==> src/rtl/req_hold_limiter_pkg.sv <==
// Shared arbitration definitions: requester count, channel FSM states and default hold limits.
package arb_pkg;

  localparam int NUM_REQ      = 3;
  localparam int DEF_MAX_HOLD = 8;
  localparam int DEF_COOLDOWN = 4;

  typedef enum logic [1:0] {
    ST_IDLE,
    ST_HELD,
    ST_COOL
  } chan_state_t;

endpackage

==> src/rtl/req_hold_limiter_if.sv <==
// Request/grant bundle between requesters, the hold limiter and the arbiter.
// Carries viol_count only when REQ_HOLD_STATS_EN is defined.
interface req_hold_limiter_if;
  import arb_pkg::*;

  logic [NUM_REQ:1] r_in;
  logic [NUM_REQ:1] g;
  logic [NUM_REQ:1] r_out;
  logic [NUM_REQ:1] blocked;
  logic [NUM_REQ:1] viol;
`ifdef REQ_HOLD_STATS_EN
  logic [8*NUM_REQ-1:0] viol_count;

  modport master (output r_in, output g, input r_out, input blocked, input viol, input viol_count);
  modport slave  (input r_in, input g, output r_out, output blocked, output viol, output viol_count);
`else
  modport master (output r_in, output g, input r_out, input blocked, input viol);
  modport slave  (input r_in, input g, output r_out, output blocked, output viol);
`endif

endinterface

==> src/rtl/req_hold_limiter_chan.sv <==
// One channel of the hold limiter: IDLE/HELD/COOL FSM with hold and cooldown counters.
// With REQ_HOLD_STATS_EN defined, also keeps a saturating 8-bit violation counter.
module req_hold_chan
  import arb_pkg::*;
#(
  parameter int MAX_HOLD = DEF_MAX_HOLD,
  parameter int COOLDOWN = DEF_COOLDOWN,
  parameter int CNT_W    = 4
) (
  input  logic       clk,
  input  logic       areset,
  input  logic       r_in,
  input  logic       g,
  output logic       r_out,
  output logic       blocked,
  output logic       viol
`ifdef REQ_HOLD_STATS_EN
  ,
  output logic [7:0] viol_count
`endif
);

  chan_state_t      state;
  logic [CNT_W-1:0] hc;
  logic [CNT_W-1:0] cc;

  // g is not looked at in COOL: the arbiter releases one cycle after r_out drops
  always_ff @(posedge clk or posedge areset) begin
    if (areset) begin
      state <= ST_IDLE;
      hc    <= '0;
      cc    <= '0;
      viol  <= 1'b0;
    end else begin
      viol <= 1'b0;
      case (state)
        ST_IDLE: begin
          if (g) begin
            state <= ST_HELD;
            hc    <= CNT_W'(1);
          end
        end
        ST_HELD: begin
          if (!g) begin
            state <= ST_IDLE;
            hc    <= '0;
          end else if (hc == CNT_W'(MAX_HOLD)) begin
            state <= ST_COOL;
            cc    <= CNT_W'(COOLDOWN);
            viol  <= 1'b1;
          end else begin
            hc <= hc + 1'b1;
          end
        end
        ST_COOL: begin
          if (cc == CNT_W'(1)) begin
            state <= ST_IDLE;
            hc    <= '0;
          end else begin
            cc <= cc - 1'b1;
          end
        end
        default: state <= ST_IDLE;
      endcase
    end
  end

  assign blocked = (state == ST_COOL);
  assign r_out   = blocked ? 1'b0 : r_in;

`ifdef REQ_HOLD_STATS_EN
  always_ff @(posedge clk or posedge areset) begin
    if (areset) begin
      viol_count <= '0;
    end else if (viol && (viol_count != 8'hFF)) begin
      viol_count <= viol_count + 8'd1;
    end
  end
`endif

endmodule

==> src/rtl/req_hold_limiter.sv <==
// Request conditioner in front of the fixed-priority arbiter: masks a channel that holds its grant too long.
// Define REQ_HOLD_STATS_EN to add per-channel saturating violation counters (viol_count).
module req_hold_limiter
  import arb_pkg::*;
#(
  parameter int MAX_HOLD = DEF_MAX_HOLD,
  parameter int COOLDOWN = DEF_COOLDOWN,
  parameter int CNT_W    = 4
) (
  input  logic         clk,
  input  logic         areset,
  req_hold_limiter_if.slave bus
);

  for (genvar i = 1; i <= NUM_REQ; i++) begin : g_chan
    req_hold_chan #(
      .MAX_HOLD (MAX_HOLD),
      .COOLDOWN (COOLDOWN),
      .CNT_W    (CNT_W)
    ) u_chan (
      .clk        (clk),
      .areset     (areset),
      .r_in       (bus.r_in[i]),
      .g          (bus.g[i]),
      .r_out      (bus.r_out[i]),
      .blocked    (bus.blocked[i]),
      .viol       (bus.viol[i])
`ifdef REQ_HOLD_STATS_EN
      ,
      .viol_count (bus.viol_count[8*(i-1) +: 8])
`endif
    );
  end

endmodule

==> src/flat_wrapper.sv <==
// flat-port wrapper written by rule: the top's interface ports become plain ports
module req_hold_limiter_flat import arb_pkg::*;
#(
  parameter int MAX_HOLD = DEF_MAX_HOLD,
  parameter int COOLDOWN = DEF_COOLDOWN,
  parameter int CNT_W    = 4
)
  (clk, areset, bus_r_in, bus_g, bus_r_out, bus_blocked, bus_viol);
  req_hold_limiter_if bus_i ();
  input  logic clk;
  input  logic areset;
  input wire logic [$bits(bus_i.r_in)-1:0] bus_r_in;
  input wire logic [$bits(bus_i.g)-1:0] bus_g;
  output wire logic [$bits(bus_i.r_out)-1:0] bus_r_out;
  output wire logic [$bits(bus_i.blocked)-1:0] bus_blocked;
  output wire logic [$bits(bus_i.viol)-1:0] bus_viol;
  assign bus_i.r_in = bus_r_in;
  assign bus_i.g = bus_g;
  assign bus_r_out = bus_i.r_out;
  assign bus_blocked = bus_i.blocked;
  assign bus_viol = bus_i.viol;
  req_hold_limiter #(.MAX_HOLD(MAX_HOLD), .COOLDOWN(COOLDOWN), .CNT_W(CNT_W)) u_core (.clk(clk), .areset(areset), .bus(bus_i));
endmodule
==> config.mk <==
export PLATFORM = ihp-sg13g2
export DESIGN_NAME = req_hold_limiter_flat
export DESIGN_NICKNAME = d
export VERILOG_FILES = /design/src/rtl/req_hold_limiter_pkg.sv /design/src/rtl/req_hold_limiter_if.sv /design/src/rtl/req_hold_limiter_chan.sv /design/src/rtl/req_hold_limiter.sv /design/src/flat_wrapper.sv
export SDC_FILE = /design/constraint.sdc
export NUM_CORES = 1
export LEC_CHECK = 0
export BUFFER_PORTS_ARGS = -buffer_cell sg13g2_buf_2
export CAP_MARGIN = 20
export CORE_UTILIZATION = 53
export CTS_CLUSTER_DIAMETER = 150
export DETAILED_ROUTE_END_ITERATION = 12
export HOLD_SLACK_MARGIN = 0.08
export PLACE_DENSITY = 0.75
export SETUP_SLACK_MARGIN = 0.05
export SLEW_MARGIN = 0
export SYNTH_ARGS = -nofsm -noshare
export SYNTH_HDL_FRONTEND = slang
export SYNTH_SLANG_ARGS = --single-unit
==> constraint.sdc <==
create_clock -name clk -period 1.2 [get_ports clk]
set_clock_uncertainty 0.1 [all_clocks]
set_input_delay 0.3 -clock clk [delete_from_list [all_inputs] [get_ports clk]]
set_output_delay 0.3 -clock clk [all_outputs]
set_load 0.01 [all_outputs]
# Yosys cells after proc, flatten, opt, wreduce, memory -nomap -nowiden
# Cells that the tools add are included.
[totals]
in_bits = 8
output_inout_bits = 9
regBits = 33
elab_cells = 123
[op_classes]
add_sub_neg = 6
reduce_logical = 18
mux = 54
eq_ne = 33
[ops]
columns = ["operator", "n"]
rows = [
  ["two-way mux 4 bit", 21],
  ["case mux 4 bit (3 select lines)", 3],
  ["two-way mux 2 bit", 12],
  ["inequality test 2 bit (second input constant)", 12],
  ["case mux 4 bit (2 select lines)", 3],
  ["AND reduction 4 bit", 6],
  ["inequality test 3 bit (second input constant)", 6],
  ["case mux 2 bit (3 select lines)", 3],
  ["adder 4 x 1 -> 4 bit (second input constant)", 3],
  ["equality test 4 x 1 -> 1 bit (second input constant)", 3],
  ["equality test 4 bit (second input constant)", 3],
  ["two-way mux 1 bit", 12],
  ["subtractor 4 x 1 -> 4 bit (second input constant)", 3],
  ["AND reduction 3 bit", 3],
  ["nonzero test 3 bit", 3],
  ["equality test 2 x 1 -> 1 bit (second input constant)", 3],
  ["equality test 2 bit (second input constant)", 3],
  ["zero test 2 bit", 3],
  ["inequality test 2 x 1 -> 1 bit (second input constant)", 3],
  ["nonzero test 2 bit", 3],
]

# Logic depth before layout (Yosys ltp)
[logic_depth]
ltp_word = 4
depth_mapped = 6
mapped_depth_nobuf = 5

# Modules after synthesis
# A second synthesis with hierarchy kept.
[hier_totals]
cells_unflattened = 209
area_unflattened_um2 = 3256.7
[modules_own_cells]
columns = ["module", "instances", "cells_each", "seq_area_each_um2", "area_per_inst_um2"]
rows = [
  ["req_hold_chan (u_core.g_chan[2].u_chan ...)", 2, 72, 538.9, 1104.9],
  ["req_hold_chan (u_core.g_chan[1].u_chan)", 1, 65, 538.9, 1046.9],
]

# Worst setup path before layout
# Ideal clock, no wire load.
[synth_path]
path_type = "input-to-reg"
startpoint = "input port bus_g[0]"
endpoint = "register u_core.g_chan[1].u_chan.hc[2]"
t_required_ns = 0.983
path_buffers = 0
setup_slack_ns = 0.234
path_stages = 4
t_arrival_ns = 0.749
setup_ns = 0.117
cell_sequence = "nor2b_1 -> and4_1 -> mux2_1 -> a21o_1"
[synth_between]
elab_chain_cells = 2
elab_cells_between_ends = 5
cone_classes = "2 x eq/ne; 2 x mux; 1 x reduce/logical"
[synth_rtl]
columns = ["element", "line", "rtl"]
rows = [
  ["start: declaration", "flat_wrapper.sv:13", "input wire logic [$bits(bus_i.g)-1:0] bus_g;"],
  ["inequality test 3 bit (no source line), or another cell as far along", "--", ""],
  ["AND reduction 4 bit (no source line) / case mux 4 bit (3 select lines) (equally long branches)", "--", ""],
  ["end signal: assignment", "req_hold_limiter_chan.sv:52", "hc <= hc + 1'b1;"],
  ["end: declaration", "req_hold_limiter_chan.sv:24", "logic [CNT_W-1:0] hc;"],
]
# Parallel ways exist; a longest one is shown, timed or not.
# A chain may end at the register's enable or synchronous reset.

# Worst setup path in the final report
[layout_path]
startpoint = "register u_core.g_chan[2].u_chan.state[0]"
endpoint = "output port bus_r_out[1]"
[layout_between]
elab_chain_cells = 2
[layout_rtl]
columns = ["element", "line", "rtl"]
rows = [
  ["start: declaration", "req_hold_limiter_chan.sv:23", "chan_state_t state;"],
  ["start signal: assignment", "req_hold_limiter_chan.sv:30", "state <= ST_IDLE;"],
  ["start signal: assignment", "req_hold_limiter_chan.sv:39", "state <= ST_HELD;"],
  ["start signal: assignment", "req_hold_limiter_chan.sv:45", "state <= ST_IDLE;"],
  ["equality test 2 bit", "req_hold_limiter_chan.sv:68", "assign blocked = (state == ST_COOL);"],
  ["two-way mux 1 bit", "req_hold_limiter_chan.sv:69", "assign r_out = blocked ? 1'b0 : r_in;"],
  ["end: declaration", "flat_wrapper.sv:14", "output wire logic [$bits(bus_i.r_out)-1:0] bus_r_out;"],
]
# No other way between the ends.

==> flow_metrics.env <==
export IMPL_num_rows=20
export IMPL_dpl_hpwl_um=3888
export IMPL_worstPathMaxFanout=4
export IMPL_leakagePower_nw=157.3
export IMPL_rsz0062_at_grt="yes"
export IMPL_layout_common_cells="28 x dfrbpq_1, 22 x nor2_1, 21 x buf_1"
export IMPL_drt_iter0_drc=67
export IMPL_ys_seq_elements=33
export IMPL_min_to="u_core.g_chan[3].u_chan.state[0]$_DFFE_PP0P_"
export IMPL_nNetsFinal=266
export IMPL_slew_viol_final=0
export IMPL_grt_max_degree=9
export IMPL_viasPerCell=6.209
export IMPL_syn_nets=230
export IMPL_reg2reg_depth=6
export IMPL_core_area_sq_um=6060
export IMPL_layout_commonest_cell="dfrbpq_1"
export IMPL_switchingPower_mw=0.8744
export IMPL_p_sw_share_pct=25.35
export IMPL_path_class="reg -> out"
export IMPL_synth_cell_area_sq_um=3438
export IMPL_drv_cap=0
export IMPL_setup_worst_path_start_class="flop"
export IMPL_reg2reg_slack_ps=150
export IMPL_netlist_instances=222
export IMPL_tightest_slew_ps=229.7
export IMPL_start_util_pct=56.74
export IMPL_seq_power_share_pct=61.6
export IMPL_crit_arrival_ps=700
export IMPL_p_per_area_nw_per_um2=906.1
export IMPL_synth_avg_cell_area_sq_um=15.49
export IMPL_fin_setup_tns_ps=0
export IMPL_taps=0
export IMPL_gp_congestion=0.4781
export IMPL_place_area_sq_um=3551
export IMPL_synthToLayoutAreaGrowth_pct=10.71
export IMPL_cts_buffers=9
export IMPL_synth_yosys_seq_area_share_pct=47.02
export IMPL_hold_ws_ps=156.8
export IMPL_clk_pin_slew_worst_paths_ps=40
export IMPL_period_share_pct=91.74
export IMPL_r2r_end="u_core.g_chan[3].u_chan.hc[0]$_DFFE_PP0P_"
export IMPL_slew_limit_headroom_pct=90.84
export IMPL_antenna_found_initial=0
export IMPL_grt_pass1_vias=1519
export IMPL_ant_nets=0
export IMPL_ir_worst_vdd_uv=5944
export IMPL_yosysUniqueCellTypes=33
export IMPL_io_buffers=16
export IMPL_setup_viol=0
export IMPL_whs_path_depth=3
export IMPL_wirelength_um=5314
export IMPL_cts_htree_levels=3
export IMPL_ys_warnings_count=1
export IMPL_cts_sinks=33
export IMPL_wl_per_cell_um=20.21
export IMPL_finalHoldViolations=0
export IMPL_r2r_start="u_core.g_chan[3].u_chan.state[0]$_DFFE_PP0P_"
export IMPL_clk_latency_ps=220
export IMPL_grt_ovfl_total=0
export IMPL_io_pins=17
export IMPL_fanout_violations=0
export IMPL_drcViolationCount=0
export IMPL_end_kind="primary output"
export IMPL_cp_data_required_time_ps=800
export IMPL_diodes=0
export IMPL_grt_use_total_pct=5.591
export IMPL_cts_hold_buf=0
export IMPL_status="finished, final reports clean"
export IMPL_cts_root_buf="buf_4"
export IMPL_num_vias=1633
export IMPL_hp_class="in -> reg"
export IMPL_stdcell_area_sq_um=3807
export IMPL_max_freq_mhz=908.4
export IMPL_combPwrFrac_pct=22.1
export IMPL_grt_pass1_wl_um=8582
export IMPL_die_area_sq_um=13350
export IMPL_die_y_um=115.5
export IMPL_cts_buffer_depth=2
export IMPL_cts_tree="built"
export IMPL_power_share_clock_pct=16.3
export IMPL_drive_above_1_share_pct=16.73
export IMPL_internal_power_mw=2.575
export IMPL_min_period_ps=1101
export IMPL_dr_pass1_iters=4
export IMPL_worst_hold_startpoint="bus_g[2]"
export IMPL_die_width_um=115.5
==> worst max-delay path: stages (launching register included) <==
cell	delay, ps
dfrbpq_2	190
nand2b_2	130
and2_1	90
buf_2	80
==> logic make-up (layout without fill, tap and decap cells) <==
logic type / after synthesis / after routing / synth area share (%)
AO/OA/AOI/OAI: 51 / 51 / 15.41
XOR/XNOR: 3 / 3 / 1.267
buffers and inverters: 30 / 71 / 7.283
flip-flops: 33 / 33 / 47.02
multiplexers: 3 / 3 / 1.583
AND/OR/NAND/NOR: 102 / 102 / 27.44
==> cells in the mapped netlist (all sizes together) <==
cell type  instances  share of area, %
a21o               5               1.8
a21oi             17               4.6
a221oi             7               3.0
a22oi              3              0.95
and2              11               2.9
and4               2              0.84
buf               16               5.0
dfrbpq            33                47
inv               14               2.3
mux2               3               1.6
nand2             13               2.7
nand2b             9               2.7
nand3              8               2.1
nand3b             4               1.5
nand4              1              0.32
nor2              22               4.6
nor2b              9               2.4
nor3               7               1.8
nor4               4               1.9
o21ai             19               5.0
or2                9               2.4
or3                2              0.74
or4                1              0.42
xnor2              1              0.42
xor2               2              0.84
==> per-stage QoR <==
step	instances	utilization (%)	setup WS, ps	power [mW]
finish	263	62.81	99.14	3.449
global route	263	62.81	35.45	3.628
CTS	258	61.95	52.15	3.438
detailed placement	238	58.59	86.28	2.870
global placement	238	58.59	98.31	2.858
floorplan	222	-	234.4	2.702
==> layout make-up <==
type | instances | area (sq um)
timing repair buffer | 41 | 348.4
clock buffer | 9 | 130.6
clock inverter | 7 | 38.10
multi-input combinational | 159 | 1582
sequential | 33 | 1626
fill | 330 | 2253
inverter | 14 | 81.65
==> how the worst max path moves through the flow <==
stage	from	end	slack, ps	cells after the start
2_1_floorplan	bus_g[0]	u_core.g_chan[1].u_chan.hc[2]$_DFFE_PP0P_	230	4
5_1_grt	u_core.g_chan[2].u_chan.state[0]$_DFFE_PP0P_	bus_r_out[1]	40	3
6_report	u_core.g_chan[2].u_chan.state[0]$_DFFE_PP0P_	bus_r_out[1]	100	3
4_1_cts	u_core.g_chan[2].u_chan.state[0]$_DFFE_PP0P_	bus_r_out[1]	50	3
3_5_place_dp	bus_g[0]	u_core.g_chan[1].u_chan.hc[2]$_DFFE_PP0P_	90	5
3_3_place_gp	bus_g[2]	u_core.g_chan[3].u_chan.state[1]$_DFFE_PP0P_	100	4
==> power groups by stage <==
stage	combinational, mW	clock [mW]	sequential [mW]
global route	0.847	0.624	2.16
finish	0.763	0.562	2.12
floorplan	0.639	0	2.06
CTS	0.735	0.571	2.13
global placement	0.713	0	2.15
detailed placement	0.725	0	2.14
==> repair_timing <==
item | in CTS | in global routing
pin swaps | 0 | 1
resized for setup | 3 | 4
setup buffers | 4 | 5
setup endpoints to repair | 6 | 10
==> state kept, by name, indices dropped and copies added (netlist names) <==
name	flops
u_core.g_chan.u_chan.cc	12
u_core.g_chan.u_chan.hc	12
u_core.g_chan.u_chan.state	6
u_core.g_chan.u_chan.viol	3
==> per-layer routing <==
layer | wire (um) | global-route usage (%) | vias up
Metal1 | - | - | 867
Metal2 | 2924 | 14.85 | 730
Metal3 | 2246 | 8.357 | 32
Metal4 | 133 | 0 | 4
Metal5 | 9 | 0 | -
Power figures use the tool's default switching activity.
